<file path="src/rtl/reg_dump.sv">
// Register-file readout engine: walks every register address and streams (addr, data) beats over valid/ready.
// Optional build macro REGDUMP_SKIP_ZERO_EN starts the walk at x0+1 since x0 is hardwired zero.
module reg_dump #(
  parameter int ADDRSIZE = 5,
  parameter int WORDSIZE = 32
) (
  input  logic                clk,
  input  logic                reset,
  input  logic                start,
  output logic                busy,
  output logic                done,
  output logic [ADDRSIZE-1:0] rfReadReg,
  input  logic [WORDSIZE-1:0] rfReadData,
  output logic                outValid,
  input  logic                outReady,
  output logic [ADDRSIZE-1:0] outAddr,
  output logic [WORDSIZE-1:0] outData
);

`ifdef REGDUMP_SKIP_ZERO_EN
  localparam logic [ADDRSIZE-1:0] FIRST_IDX = ADDRSIZE'(1);
`else
  localparam logic [ADDRSIZE-1:0] FIRST_IDX = '0;
`endif
  localparam logic [ADDRSIZE-1:0] LAST_IDX = '1;
  localparam logic [ADDRSIZE-1:0] ONE      = ADDRSIZE'(1);

  typedef enum logic [1:0] {IDLE, READ, HOLD, DONE} state_e;

  state_e                state_q, state_d;
  logic [ADDRSIZE-1:0]   idx_q, idx_d;
  logic [ADDRSIZE-1:0]   rd_reg_q, rd_reg_d;
  logic [ADDRSIZE-1:0]   out_addr_q, out_addr_d;
  logic [WORDSIZE-1:0]   out_data_q, out_data_d;
  logic                  busy_q, busy_d;
  logic                  done_q, done_d;
  logic                  valid_q, valid_d;

  always_comb begin
    state_d    = state_q;
    idx_d      = idx_q;
    rd_reg_d   = rd_reg_q;
    out_addr_d = out_addr_q;
    out_data_d = out_data_q;
    busy_d     = busy_q;
    done_d     = 1'b0;
    valid_d    = valid_q;
    case (state_q)
      IDLE: begin
        if (start) begin
          idx_d    = FIRST_IDX;
          rd_reg_d = FIRST_IDX;
          busy_d   = 1'b1;
          state_d  = READ;
        end
      end
      READ: begin
        // rfReadData is combinational off rd_reg_q, so this edge is the snapshot point.
        out_data_d = rfReadData;
        out_addr_d = idx_q;
        valid_d    = 1'b1;
        state_d    = HOLD;
      end
      HOLD: begin
        if (outReady) begin
          valid_d = 1'b0;
          if (idx_q == LAST_IDX) begin
            busy_d  = 1'b0;
            done_d  = 1'b1;
            state_d = DONE;
          end else begin
            idx_d    = idx_q + ONE;
            rd_reg_d = idx_q + ONE;
            state_d  = READ;
          end
        end
      end
      DONE: begin
        state_d = IDLE;
      end
      default: begin
        state_d = IDLE;
        busy_d  = 1'b0;
        valid_d = 1'b0;
      end
    endcase
  end

  always_ff @(posedge clk or negedge reset) begin
    if (!reset) begin
      state_q    <= IDLE;
      idx_q      <= '0;
      rd_reg_q   <= '0;
      out_addr_q <= '0;
      out_data_q <= '0;
      busy_q     <= 1'b0;
      done_q     <= 1'b0;
      valid_q    <= 1'b0;
    end else begin
      state_q    <= state_d;
      idx_q      <= idx_d;
      rd_reg_q   <= rd_reg_d;
      out_addr_q <= out_addr_d;
      out_data_q <= out_data_d;
      busy_q     <= busy_d;
      done_q     <= done_d;
      valid_q    <= valid_d;
    end
  end

  assign busy      = busy_q;
  assign done      = done_q;
  assign rfReadReg = rd_reg_q;
  assign outValid  = valid_q;
  assign outAddr   = out_addr_q;
  assign outData   = out_data_q;

endmodule

</file>
<file path="config.mk">
export PLATFORM = ihp-sg13g2
export DESIGN_NAME = reg_dump
export DESIGN_NICKNAME = d
export VERILOG_FILES = /design/src/rtl/reg_dump.sv
export SDC_FILE = /design/constraint.sdc
export NUM_CORES = 1
export LEC_CHECK = 0
export BUFFER_PORTS_ARGS = -buffer_cell sg13g2_buf_1
export CAP_MARGIN = 20
export CORE_UTILIZATION = 40
export DETAILED_ROUTE_END_ITERATION = 8
export GPL_ROUTABILITY_DRIVEN = 0
export PLACE_DENSITY = 0.73
export SYNTH_ARGS = -nofsm -noshare
export SYNTH_HDL_FRONTEND = slang
export SYNTH_SLANG_ARGS = --single-unit
</file>
<file path="constraint.sdc">
create_clock -name clk -period 1.4 [get_ports clk]
set_input_delay 0.28 -clock clk [delete_from_list [all_inputs] [get_ports clk]]
set_output_delay 0.28 -clock clk [all_outputs]
set_load 0.02 [all_outputs]
</file>
Word-level counts from Yosys, hierarchy flattened
Cells that the tools add are included.
{"block": "totals", "reg_bits": 47}
{"block": "op_classes", "n_addsub": 1, "n_eq_ne": 8, "muxes": 17, "reduce_logical": 7}
{"operator": "$mux 5", "count": 3}
{"operator": "$pmux 5 s2", "count": 1}
{"operator": "$ne 2x2->1 const B", "count": 4}
{"operator": "$pmux 2 s4", "count": 1}
{"operator": "$reduce_and 4->1", "count": 2}
{"operator": "$mux 1", "count": 7}
{"operator": "$mux 2", "count": 3}
{"operator": "$add 5x1->5 const B", "count": 1}
{"operator": "$eq 5x5->1 const B", "count": 1}
{"operator": "$eq 2x2->1 const B", "count": 2}
{"operator": "$pmux 1 s2", "count": 2}
{"operator": "$reduce_and 2->1", "count": 2}
{"operator": "$reduce_bool 2->1", "count": 2}
{"operator": "$eq 2x1->1 const B", "count": 1}
{"operator": "$logic_not 2->1", "count": 1}

Logic depth before layout (Yosys ltp)
Gate-level depths: netlist of run 1.
{"block": "logic_depth", "depth_word": 4, "depth_mapped": 6, "depth_no_buf": 3}

Worst setup path before layout of run 1
OpenSTA, ideal clock, no wires.
{"block": "synth_path", "kind": "flip-flop to flip-flop", "startpoint": "reg state_q[0]", "endpoint": "reg out_data_q[21], in the netlist outData[21]", "setup_time_ns": 0.122, "arrival_ns": 0.713, "t_required_ns": 1.278, "path_slack_ns": 0.565, "stages_incl_launch_ff": 5, "period_less_slack_ns": 0.835, "path_cell_list": "dfrbpq_1 > nor2b_2 > buf_8 > buf_8 > mux2_1"}
{"block": "synth_via", "elab_chain_len": 1}
{"element": "start: declaration", "line_no": "30", "text": "state_e state_q, state_d;"}
{"element": "start signal: assignment", "line_no": "100", "text": "state_q <= state_d;"}
{"element": "$eq 2x1->1", "line_no": "48", "text": "case (state_q)"}
{"element": "end signal: assignment", "line_no": "104", "text": "out_data_q <= out_data_d;"}
{"element": "end: declaration", "line_no": "34", "text": "logic [WORDSIZE-1:0] out_data_q, out_data_d;"}
No other way between the ends.
A chain may end at the register's enable or synchronous reset.

Final worst setup path of run 1
{"block": "layout_path", "startpoint": "reg state_q[0]", "endpoint": "reg out_data_q[16], in the netlist outData[16]"}
Same word-level chain as after synthesis.

==> results of run 1 <==
## worst max-delay path: stages (launching register included)
cell and delay [ns]:
dfrbpq_1 0.19, nor2b_2 0.20, buf_1 0.26, mux2_1 0.21
## layer usage
metal	wire, um	up-vias
Metal1	-	742
Metal2	3390	621
Metal3	3310	8
Metal4	15	0
Metal5	0	-
## cell usage after synthesis, types with 2 or more instances
master	count	area, sq um
dfrbpq_1	47	2300
mux2_1	37	671
inv_1	9	49.0
nand2_1	5	36.3
nand3_1	5	45.4
and2_1	4	36.3
a21o_1	3	38.1
a21oi_1	3	27.2
buf_8	3	70.8
nand3b_1	3	38.1
nor2b_1	3	27.2
a221oi_1	2	29.0
nand4_1	2	21.8
o21ai_1	2	18.1
## cells by family (layout without fill, tap and decap cells)
| family | count (synthesis) | in the layout | synth area share, % |
|---|---|---|---|
| AOI/OAI and AO/OA | 11 | 11 | 3.45 |
| buffers and inverters | 14 | 119 | 5.02 |
| DFF | 47 | 47 | 64.3 |
| muxes | 38 | 38 | 19.3 |
| and+or+nand+nor | 29 | 29 | 7.91 |
## power by group
group	total (mW)	switching, mW	internal [mW]
registers	2.83	0.215	2.62
logic	1.47	0.769	0.699
clock network	0.504	0.266	0.238
total	4.80	1.25	3.55
## worst max path at each step
stage,from,end,slack [ns],cells after the start
2_1_floorplan,state_q[0]$_DFFE_PN0P_,outData[21]$_DFFE_PN0P_,0.56,4
3_3_place_gp,reset,outData[10]$_DFFE_PN0P_,0.40,3
3_5_place_dp,reset,outData[10]$_DFFE_PN0P_,0.40,3
4_1_cts,state_q[0]$_DFFE_PN0P_,outData[16]$_DFFE_PN0P_,0.41,3
5_1_grt,state_q[1]$_DFFE_PN0P_,rfReadReg[0]$_DFFE_PN0P_,0.32,4
6_report,state_q[0]$_DFFE_PN0P_,outData[16]$_DFFE_PN0P_,0.42,3
## flip-flops by register name, indices dropped and copies added (netlist names)
| signal | count |
|---|---|
| outData | 32 |
| busy | 1 |
| done | 1 |
| outAddr | 5 |
| rfReadReg | 5 |
| state_q | 2 |
| outValid | 1 |
## area by class of cell
type                    instances  area, sq um  share of cell area [%]
flip-flops and latches         47         2300                    53.2
multi-input cells              78         1100                    25.3
repair buffers                100          746                    17.2
clock buffers                   9          131                    3.02
inverters                       9         49.0                    1.13
clock inverters                 1         5.44                   0.126
==> reports/qor.yml, run 1 <==
worst_hold_path:
  whs_path_depth: 2
  hold_class: "in2reg"
  min_from: "rfReadData[20]"
  min_to: "outData[20]$_DFFE_PN0P_"
setup_path:
  crit_fanout: 8
  r2r_cells: 3
  worst_setup_path_start_kind: "register"
  rr_endpoint: "outData[16]$_DFFE_PN0P_"
  crit_type: "reg2reg"
  arrival_ns: 1.09
  rrSetupSlack_ns: 0.42
  r2r_start: "state_q[0]$_DFFE_PN0P_"
  worstPathRequired_ns: 1.51
  end_kind: "register"
timing:
  fin_crit_sh_pct: 69.9
  drv_slew: 0
  rsz0062_at_grt: "false"
  skew_ns: 0.00365
  finalSetupViolCount: 0
  hold_ws_ns: 0.242
  setup_slack_ns: 0.421
  slew_headroom_pct: 90.9
  fanout_violations: 0
  period_needed_ns: 0.979
  max_freq_mhz: 1020
  worst_pin_slew_ns: 0.229
  hold_viol_final: 0
  tns_ns: 0
final_layout:
  syn2layout_area_growth_pct: 21.0
  layout_commonest_cell: "buf_1"
  fin_util_pct: 50.7
  fin_area_sq_mm: 0.00433
  diodes: 0
  mostFrequentLayoutCells: "97 x buf_1, 47 x dfrbpq_1, 37 x mux2_1"
  nets: 281
  n_fill_cell: 498
  final_cells: 244
  drive_above_1_share_pct: 5.74
grt:
  grt_start_max_net_pins: 9
  gr-total-overflow: 0
  grt_pass1_vias: 1521
  grt_pass1_wl_um: 10600
  top_usage_layer: "Metal2"
  grt_antenna_before_repair: 0
  globalRoutemetal3Util_pct: 10.1
  grt_use_metal2_pct: 13.2
  metal4_usage_pct: 0
  grt_use_total_pct: 5.74
place:
  dp.cells: 234
  place_area_sq_mm: 0.00419
  place_ws_ns: 0.398
  dp_hpwl_um: 5580
  port_buffers: 80
floorplan:
  fp.coreArea_sq_mm: 0.00853
  taps: 0
  die_x_um: 130
  io_pins: 81
  dieArea_sq_mm: 0.0168
  die_h_um: 130
  initial_core_util_pct: 41.9
  num_rows: 24
yosys:
  syn_avg_cell_area_sq_um: 25.8
  ys_ff_latch: 47
  syn_area_sq_mm: 0.00358
  synthCells: 139
  yosysWarnings: 1
  syn_nets: 175
  synthFlopType: "dfrbpq_1"
  synth.distinct_cells: 25
  ys_seq_area_share_pct: 64.3
route:
  drc: 0
  vias: 1371
  vias_per_cell: 5.62
  wire_per_inst_um: 27.5
  initialDrtViolationCount: 53
  wl_um: 6720
  drtAntennaViolNets: 0
  dr.pass1.iters: 4
cts:
  cts_sinks: 47
  hold_buffers: 0
  clock_path_buffers: 2
  clk_pin_slew_worst_paths_ns: 0.04
  cts-resized-gates: 0
  cts_tree: "done"
  insertion_delay_ns: 0.22
  cts_buffers: 9
  cts_setup_buffers: 0
  htree_levels: 3
  cts_root_buf: "buf_4"
outcome:
  status: "completed"
pwr:
  power_mw: 4.80
  p_per_area_mw_per_mm2: 1110
  p_leak_nw: 282
  peakVddDrop_mv: 10.7
run:
  drv_cap: 0
Power figures use the tool's default switching activity.
==> inputs of run 2 (changes only) <==
ABC_AREA = 1   (was unset)
PLACE_DENSITY = 0.76   (was 0.73)
clock period = 0.9 ns   (was 1.4 ns; I/O delays follow)
==> run 2 against run 1 <==
- critical path depth is 2 higher
- non-clock buffer count is 10 higher
- clock power is 56% higher
- worst setup slack worse by 0.36 ns
- sequential cell count stayed put
- routed wire length is 0.43% lower
- sequential share of layout area is 1.2 points lower
- combinational power is 65% higher
- first-iteration DRC count is 25% higher
- cell area is 2.5% higher
- critical path type unchanged
==> reports/qor.yml, run 2 <==
yosys:
  synth.area.top_cells: "dfrbpq_1 66%, mux2_1 18%, nand2_1 4.0%, buf_4 1.7%, inv_1 1.6%"
  syn_area_sq_mm: 0.00347  # -3.1%
  synthFlopType: "dfrbpq_1"
  ys_ff_latch: 47  # unchanged
  syn_avg_cell_area_sq_um: 24.1  # -6.5%
  synth_top_area_share_pct: 66.4  # +2.1 points
  ys_seq_area_share_pct: 66.4  # +2.1 points
  synth.distinct_cells: 16  # -36%
  synthCells: 144  # +3.6%
  yosysWarnings: 1  # unchanged
  yosys-top-cells-count: "47 x dfrbpq_1, 34 x mux2_1, 19 x nand2_1, 10 x inv_1, 6 x nand3_1"
  syn_nets: 180  # +2.9%
  yosysTopAreaCell: "dfrbpq_1"
  yosysMostFrequentCell: "dfrbpq_1"
timing:
  rsz0062_at_grt: "false"
  slew_headroom_pct: 92.4  # +1.6 points
  max_freq_mhz: 1190  # +16%
  tns_ns: 0  # unchanged
  fin_crit_sh_pct: 93.4  # +24 points
  finalSetupViolCount: 0  # unchanged
  skew_ns: 0.00471  # +0.00106 ns
  worst_pin_slew_ns: 0.189  # -0.0397 ns
  drv_slew: 0  # unchanged
  fanout_violations: 0  # unchanged
  period_needed_ns: 0.841  # -0.138 ns
  hold_viol_final: 0  # unchanged
setup_path:
  end_kind: "register"
  crit_end: "outData[12]$_DFFE_PN0P_"
  crit_type: "reg2reg"
  r2r_cells: 5  # +2
  startpoint: "state_q[1]$_DFFE_PN0P_"
  worst_setup_path_start_kind: "register"
  rr_endpoint: "outData[12]$_DFFE_PN0P_"
  crit_fanout: 8  # unchanged
  arrival_ns: 0.95  # -0.14 ns
  rrSetupSlack_ns: 0.06  # -0.36 ns
  worstPathRequired_ns: 1.01  # -0.50 ns
  r2r_start: "state_q[1]$_DFFE_PN0P_"
grt:
  grt_start_max_net_pins: 9  # unchanged
  grt_use_total_pct: 5.75  # +0.0097 points
  grt_pass1_vias: 1546  # +1.6%
  gr-total-overflow: 0  # unchanged
  grt_pass1_wl_um: 10000  # -5.2%
  grt_antenna_before_repair: 0  # unchanged
cts:
  clk_pin_slew_worst_paths_ns: 0.04  # about the same
  htree_levels: 3  # unchanged
  cts_sinks: 47  # unchanged
  cts_root_buf: "buf_4"
  cts_buffers: 9  # unchanged
  cts_tree: "done"
  insertion_delay_ns: 0.23  # about the same
  clock_path_buffers: 2  # unchanged
final_layout:
  mostFrequentLayoutCells: "97 x buf_1, 45 x dfrbpq_1, 34 x mux2_1"
  layout_commonest_cell: "buf_1"
  drive_above_1_share_pct: 14.2  # +8.5 points
  n_fill_cell: 455  # -8.6%
  diodes: 0  # unchanged
  largest_register_ffs: 32  # unchanged
  fin_area_sq_mm: 0.00444  # +2.5%
  syn2layout_area_growth_pct: 28.0
  nets: 297  # +5.7%
pwr:
  power_mw: 7.49  # +56%
  p_leak_nw: 275  # -2.4%
  peakVddDrop_mv: 14.1  # +32%
  p_per_area_mw_per_mm2: 1690  # +52%
route:
  vias_per_cell: 5.37  # -4.5%
  dr.pass1.iters: 4  # unchanged
  wl_um: 6690  # -0.43%
  drc: 0  # unchanged
  wire_per_inst_um: 25.7  # -6.6%
  drtAntennaViolNets: 0  # unchanged
  vias: 1395  # +1.8%
  initialDrtViolationCount: 66  # +25%
place:
  port_buffers: 80  # unchanged
  dp_hpwl_um: 5550  # -0.48%
  place_area_sq_mm: 0.00428  # +2.0%
floorplan:
  die_x_um: 128  # -1.2%
  fp.coreArea_sq_mm: 0.00840  # -1.5%
  die_h_um: 128  # -1.2%
  num_rows: 24  # unchanged
  dieArea_sq_mm: 0.0164  # -2.3%
  io_pins: 81  # unchanged
  taps: 0  # unchanged
  initial_core_util_pct: 41.3  # -0.69 points
run:
  drv_cap: 0  # unchanged
outcome:
  status: "completed"
worst_hold_path:
  hold_class: "in2reg"
run 2: how the worst min path moves through the flow:
stage,to,start,depth (start not counted)
2_1_floorplan,busy$_DFFE_PN0P_,reset,0
3_3_place_gp,outValid$_DFFE_PN0P_,outValid$_DFFE_PN0P_,2
3_5_place_dp,outValid$_DFFE_PN0P_,outValid$_DFFE_PN0P_,2
4_1_cts,outData[16]$_DFFE_PN0P_,rfReadData[16],2
5_1_grt,outData[7]$_DFFE_PN0P_,rfReadData[7],2
6_report,outData[16]$_DFFE_PN0P_,rfReadData[16],2
run 2: timing repair:
| action | in CTS | in global routing |
|---|---|---|
| setup buffers | 0 | 1 |
| gates resized for setup | 0 | 6 |
| hold buffers | 0 | 0 |
| setup endpoints to repair | 0 | 20 |
| endpoints found under the hold margin | 0 | 0 |
run 2: critical path: stages (launching register included):
cell and delay, ns:
dfrbpq_2 0.21, inv_1 0.04, nand2_2 0.05, buf_8 0.09, buf_2 0.14, mux2_1 0.19
run 2: layout make-up:
class	count	area (sq um)	share of cell area, %
repair buffers	110	880	19.8
clock inverters	1	5.44	0.123
clock buffers	9	131	2.94
flip-flops and latches	47	2310	52.0
inverters	12	76.2	1.72
multi-input cells	81	1040	23.4
run 2: per-stage QoR:
stage | setup slack (ns) | hold WS [ns] | instances | util, %
6_report | 0.0590 | 0.142 | 260 | 52.8
3_5_place_dp | 0.0327 | 0.284 | 249 | 50.9
3_3_place_gp | 0.0770 | 0.278 | 249 | 50.9
5_1_grt | 0.00171 | 0.117 | 260 | 52.8
4_1_cts | 0.0208 | 0.129 | 259 | 52.5
2_1_floorplan | 0.0731 | 0.277 | 144 | -
run 2: report_power, final:
part	internal [mW]	total (mW)	switching [mW]
registers	4.01	4.28	0.273
logic	1.17	2.42	1.25
clock network	0.370	0.787	0.416
total	5.55	7.49	1.94
run 2: cells by family after synthesis:
kind of cell,after synthesis,synth area share [%]
buffers and inverters,16,3.87
muxes,34,17.8
and+or+nand+nor,40,10.1
DFF,47,66.4
AOI/OAI and AO/OA,7,1.83
run 2: metal layers:
layer	vias to the layer above	share of wire (%)	GRT usage (%)	wire (um)
Metal2	631	47	12.6	3140
Metal3	13	52	10.5	3500
Metal1	751	-	-	-
Metal5	-	0	0	0
Metal4	0	0.72	0	48
==> inputs of run 3 (changes only) <==
RECOVER_POWER = 25   (was unset)
==> run 3 against run 2 <==
- clock skew is 0.00068 ns lower
- maximum frequency is 0.32% lower
- non-clock buffer count stayed put
- combinational power hardly changed
- clock power hardly changed
==> reports/qor.yml, run 3 (synthesized netlist as in run 2, its figures left out) <==
final_layout:
  syn2layout_area_growth_pct: 26.9
  layout_commonest_cell: "buf_1"
  diodes: 0  # unchanged
  n_fill_cell: 461  # +1.3%
  mostFrequentLayoutCells: "101 x buf_1, 45 x dfrbpq_1, 34 x mux2_1"
  fin_area_sq_mm: 0.00440  # -0.82%
  drive_above_1_share_pct: 12.7  # -1.5 points
  nets: 297  # unchanged
  largest_register_ffs: 32  # unchanged
cts:
  cts_tree: "done"
  htree_levels: 3  # unchanged
  clk_pin_slew_worst_paths_ns: 0.04  # about the same
  insertion_delay_ns: 0.23  # about the same
  cts_sinks: 47  # unchanged
  clock_path_buffers: 2  # unchanged
  cts_root_buf: "buf_4"
  cts_buffers: 9  # unchanged
  hold_buffers: 0  # unchanged
setup_path:
  critical_path.top_delay_family: "buffers and inverters"
  critPathBufInv: 2  # -1
  crit_fanout: 6  # -2
  cp_cell_sequence: "buf_2 -> buf_2"
  cpMaxStageDelayCell: "dfrbpq_1"
  worstPathRequired_ns: 0.72  # -0.29 ns
  r2r_cells: 5  # unchanged
  crit_type: "reg2out"
  cpPeakStageDelay_ns: 0.19  # -0.02 ns
  cp_common_cell: "buf_2"
  crit_end: "rfReadReg[0]"
  rrSetupSlack_ns: 0.06  # about the same
  worst-path-stages: 2  # -3
  arrival_ns: 0.66  # -0.29 ns
  rr_endpoint: "outData[12]$_DFFE_PN0P_"
  startpoint: "rfReadReg[0]$_DFFE_PN0P_"
  r2r_start: "state_q[1]$_DFFE_PN0P_"
  worst_setup_path_start_kind: "register"
  end_kind: "output port"
pwr:
  power_frac_seq_pct: 57.2  # about the same
  switching_share_pct: 26.0  # +0.062 points
  clkPwrFrac_pct: 10.5  # about the same
  cell_internal_pwr_mw: 5.54  # -0.15%
  p_switching_mw: 1.94  # +0.17%
  pwr-share-comb_pct: 32.3  # about the same
  peakVddDrop_mv: 14.1  # about the same
  p_per_area_mw_per_mm2: 1700  # +0.75%
  p_leak_nw: 275  # +0.10%
grt:
  grt_antenna_before_repair: 0  # unchanged
  top_usage_layer: "Metal2"
  globalRoutemetal3Util_pct: 10.5  # unchanged
  gr-total-overflow: 0  # unchanged
  grt_pass1_vias: 1546  # unchanged
  grt_use_metal2_pct: 12.6  # unchanged
  grt_use_total_pct: 5.75  # unchanged
  grt_start_max_net_pins: 9  # unchanged
  grt_pass1_wl_um: 10000  # unchanged
  metal4_usage_pct: 0  # unchanged
timing:
  worst_pin_slew_ns: 0.218  # +0.0291 ns
  fanout_violations: 0  # unchanged
  finalSetupViolCount: 0  # unchanged
  skew_ns: 0.00403  # -0.000681 ns
  hold_viol_final: 0  # unchanged
  setup_slack_ns: 0.0563  # -0.00271 ns
  tns_ns: 0  # unchanged
  fin_crit_sh_pct: 93.7  # +0.30 points
  rsz0062_at_grt: "false"
  period_needed_ns: 0.844  # +0.00271 ns
  drv_slew: 0  # unchanged
  max_freq_mhz: 1190  # -0.32%
  slew_headroom_pct: 91.3  # -1.2 points
outcome:
  status: "completed"
floorplan:
  initial_core_util_pct: 41.3  # unchanged
  fp.coreArea_sq_mm: 0.00840  # unchanged
  taps: 0  # unchanged
  die_x_um: 128  # unchanged
  io_pins: 81  # unchanged
  die_h_um: 128  # unchanged
  num_rows: 24  # unchanged
  dieArea_sq_mm: 0.0164  # unchanged
place:
  place_ws_ns: 0.0327  # unchanged
  dp_hpwl_um: 5550  # unchanged
  port_buffers: 80  # unchanged
  place_area_sq_mm: 0.00428  # unchanged
route:
  vias_per_cell: 5.38  # +0.29%
  initialDrtViolationCount: 69  # +4.5%
  dr.pass1.iters: 4  # unchanged
  drc: 0  # unchanged
  wire_per_inst_um: 25.7  # about the same
  wl_um: 6680  # about the same
  vias: 1399  # +0.29%
  drtAntennaViolNets: 0  # unchanged
worst_hold_path:
  whs_path_depth: 2  # unchanged
  hold_class: "in2reg"
run:
  drv_cap: 0  # unchanged
## run 3: changes by cell type in the layout (fill, tap and decap cells not counted)
cell	previous run	this run
buf_1	97	101
buf_8	4	2
buf_2	9	7
## run 3: how the worst min path moves through the flow
stage          slack (ns)                 start                       to
2_1_floorplan        0.28                 reset         busy$_DFFE_PN0P_
3_3_place_gp         0.28  outValid$_DFFE_PN0P_     outValid$_DFFE_PN0P_
3_5_place_dp         0.28  outValid$_DFFE_PN0P_     outValid$_DFFE_PN0P_
4_1_cts              0.13        rfReadData[16]  outData[16]$_DFFE_PN0P_
5_1_grt              0.12         rfReadData[7]   outData[7]$_DFFE_PN0P_
6_report             0.14        rfReadData[16]  outData[16]$_DFFE_PN0P_
## run 3: metrics by stage
stage	util, %	std cells	total power [mW]	hold slack, ns
finish	52.4	260	7.49	0.139
global route	52.4	260	7.85	0.117
CTS	52.5	259	7.55	0.129
detailed placement	50.9	249	6.76	0.284
global placement	50.9	249	6.70	0.278
floorplan	-	144	5.86	0.277
## run 3: repair_timing
action / CTS / global route
setup buffers: 0 / 1
resized for setup: 0 / 6
endpoints found under the setup margin: 0 / 20
## run 3: final cells by class
cell class                      instances  area, sq um  share of cell area (%)
Timing Repair Buffer                  110          844                    19.2
Multi-Input combinational cell         81         1040                    23.6
Clock buffer                            9          131                    2.97
Clock inverter                          1         5.44                   0.124
Sequential cell                        47         2310                    52.4
Inverter                               12         76.2                    1.73
## run 3: power by group through the flow
stage / clock network [mW] / logic, mW / registers (mW)
finish: 0.789 / 2.41 / 4.28
global route: 0.884 / 2.61 / 4.36
CTS: 0.818 / 2.45 / 4.29
detailed placement: 0 / 2.44 / 4.32
global placement: 0 / 2.38 / 4.32
floorplan: 0 / 1.09 / 4.76
## run 3: per-layer routing
layer	wire [um]	vias up	part of all wire, %
Metal4	46	0	0.69
Metal2	3120	637	47
Metal1	-	750	-
Metal3	3520	12	53
Metal5	0	-	0
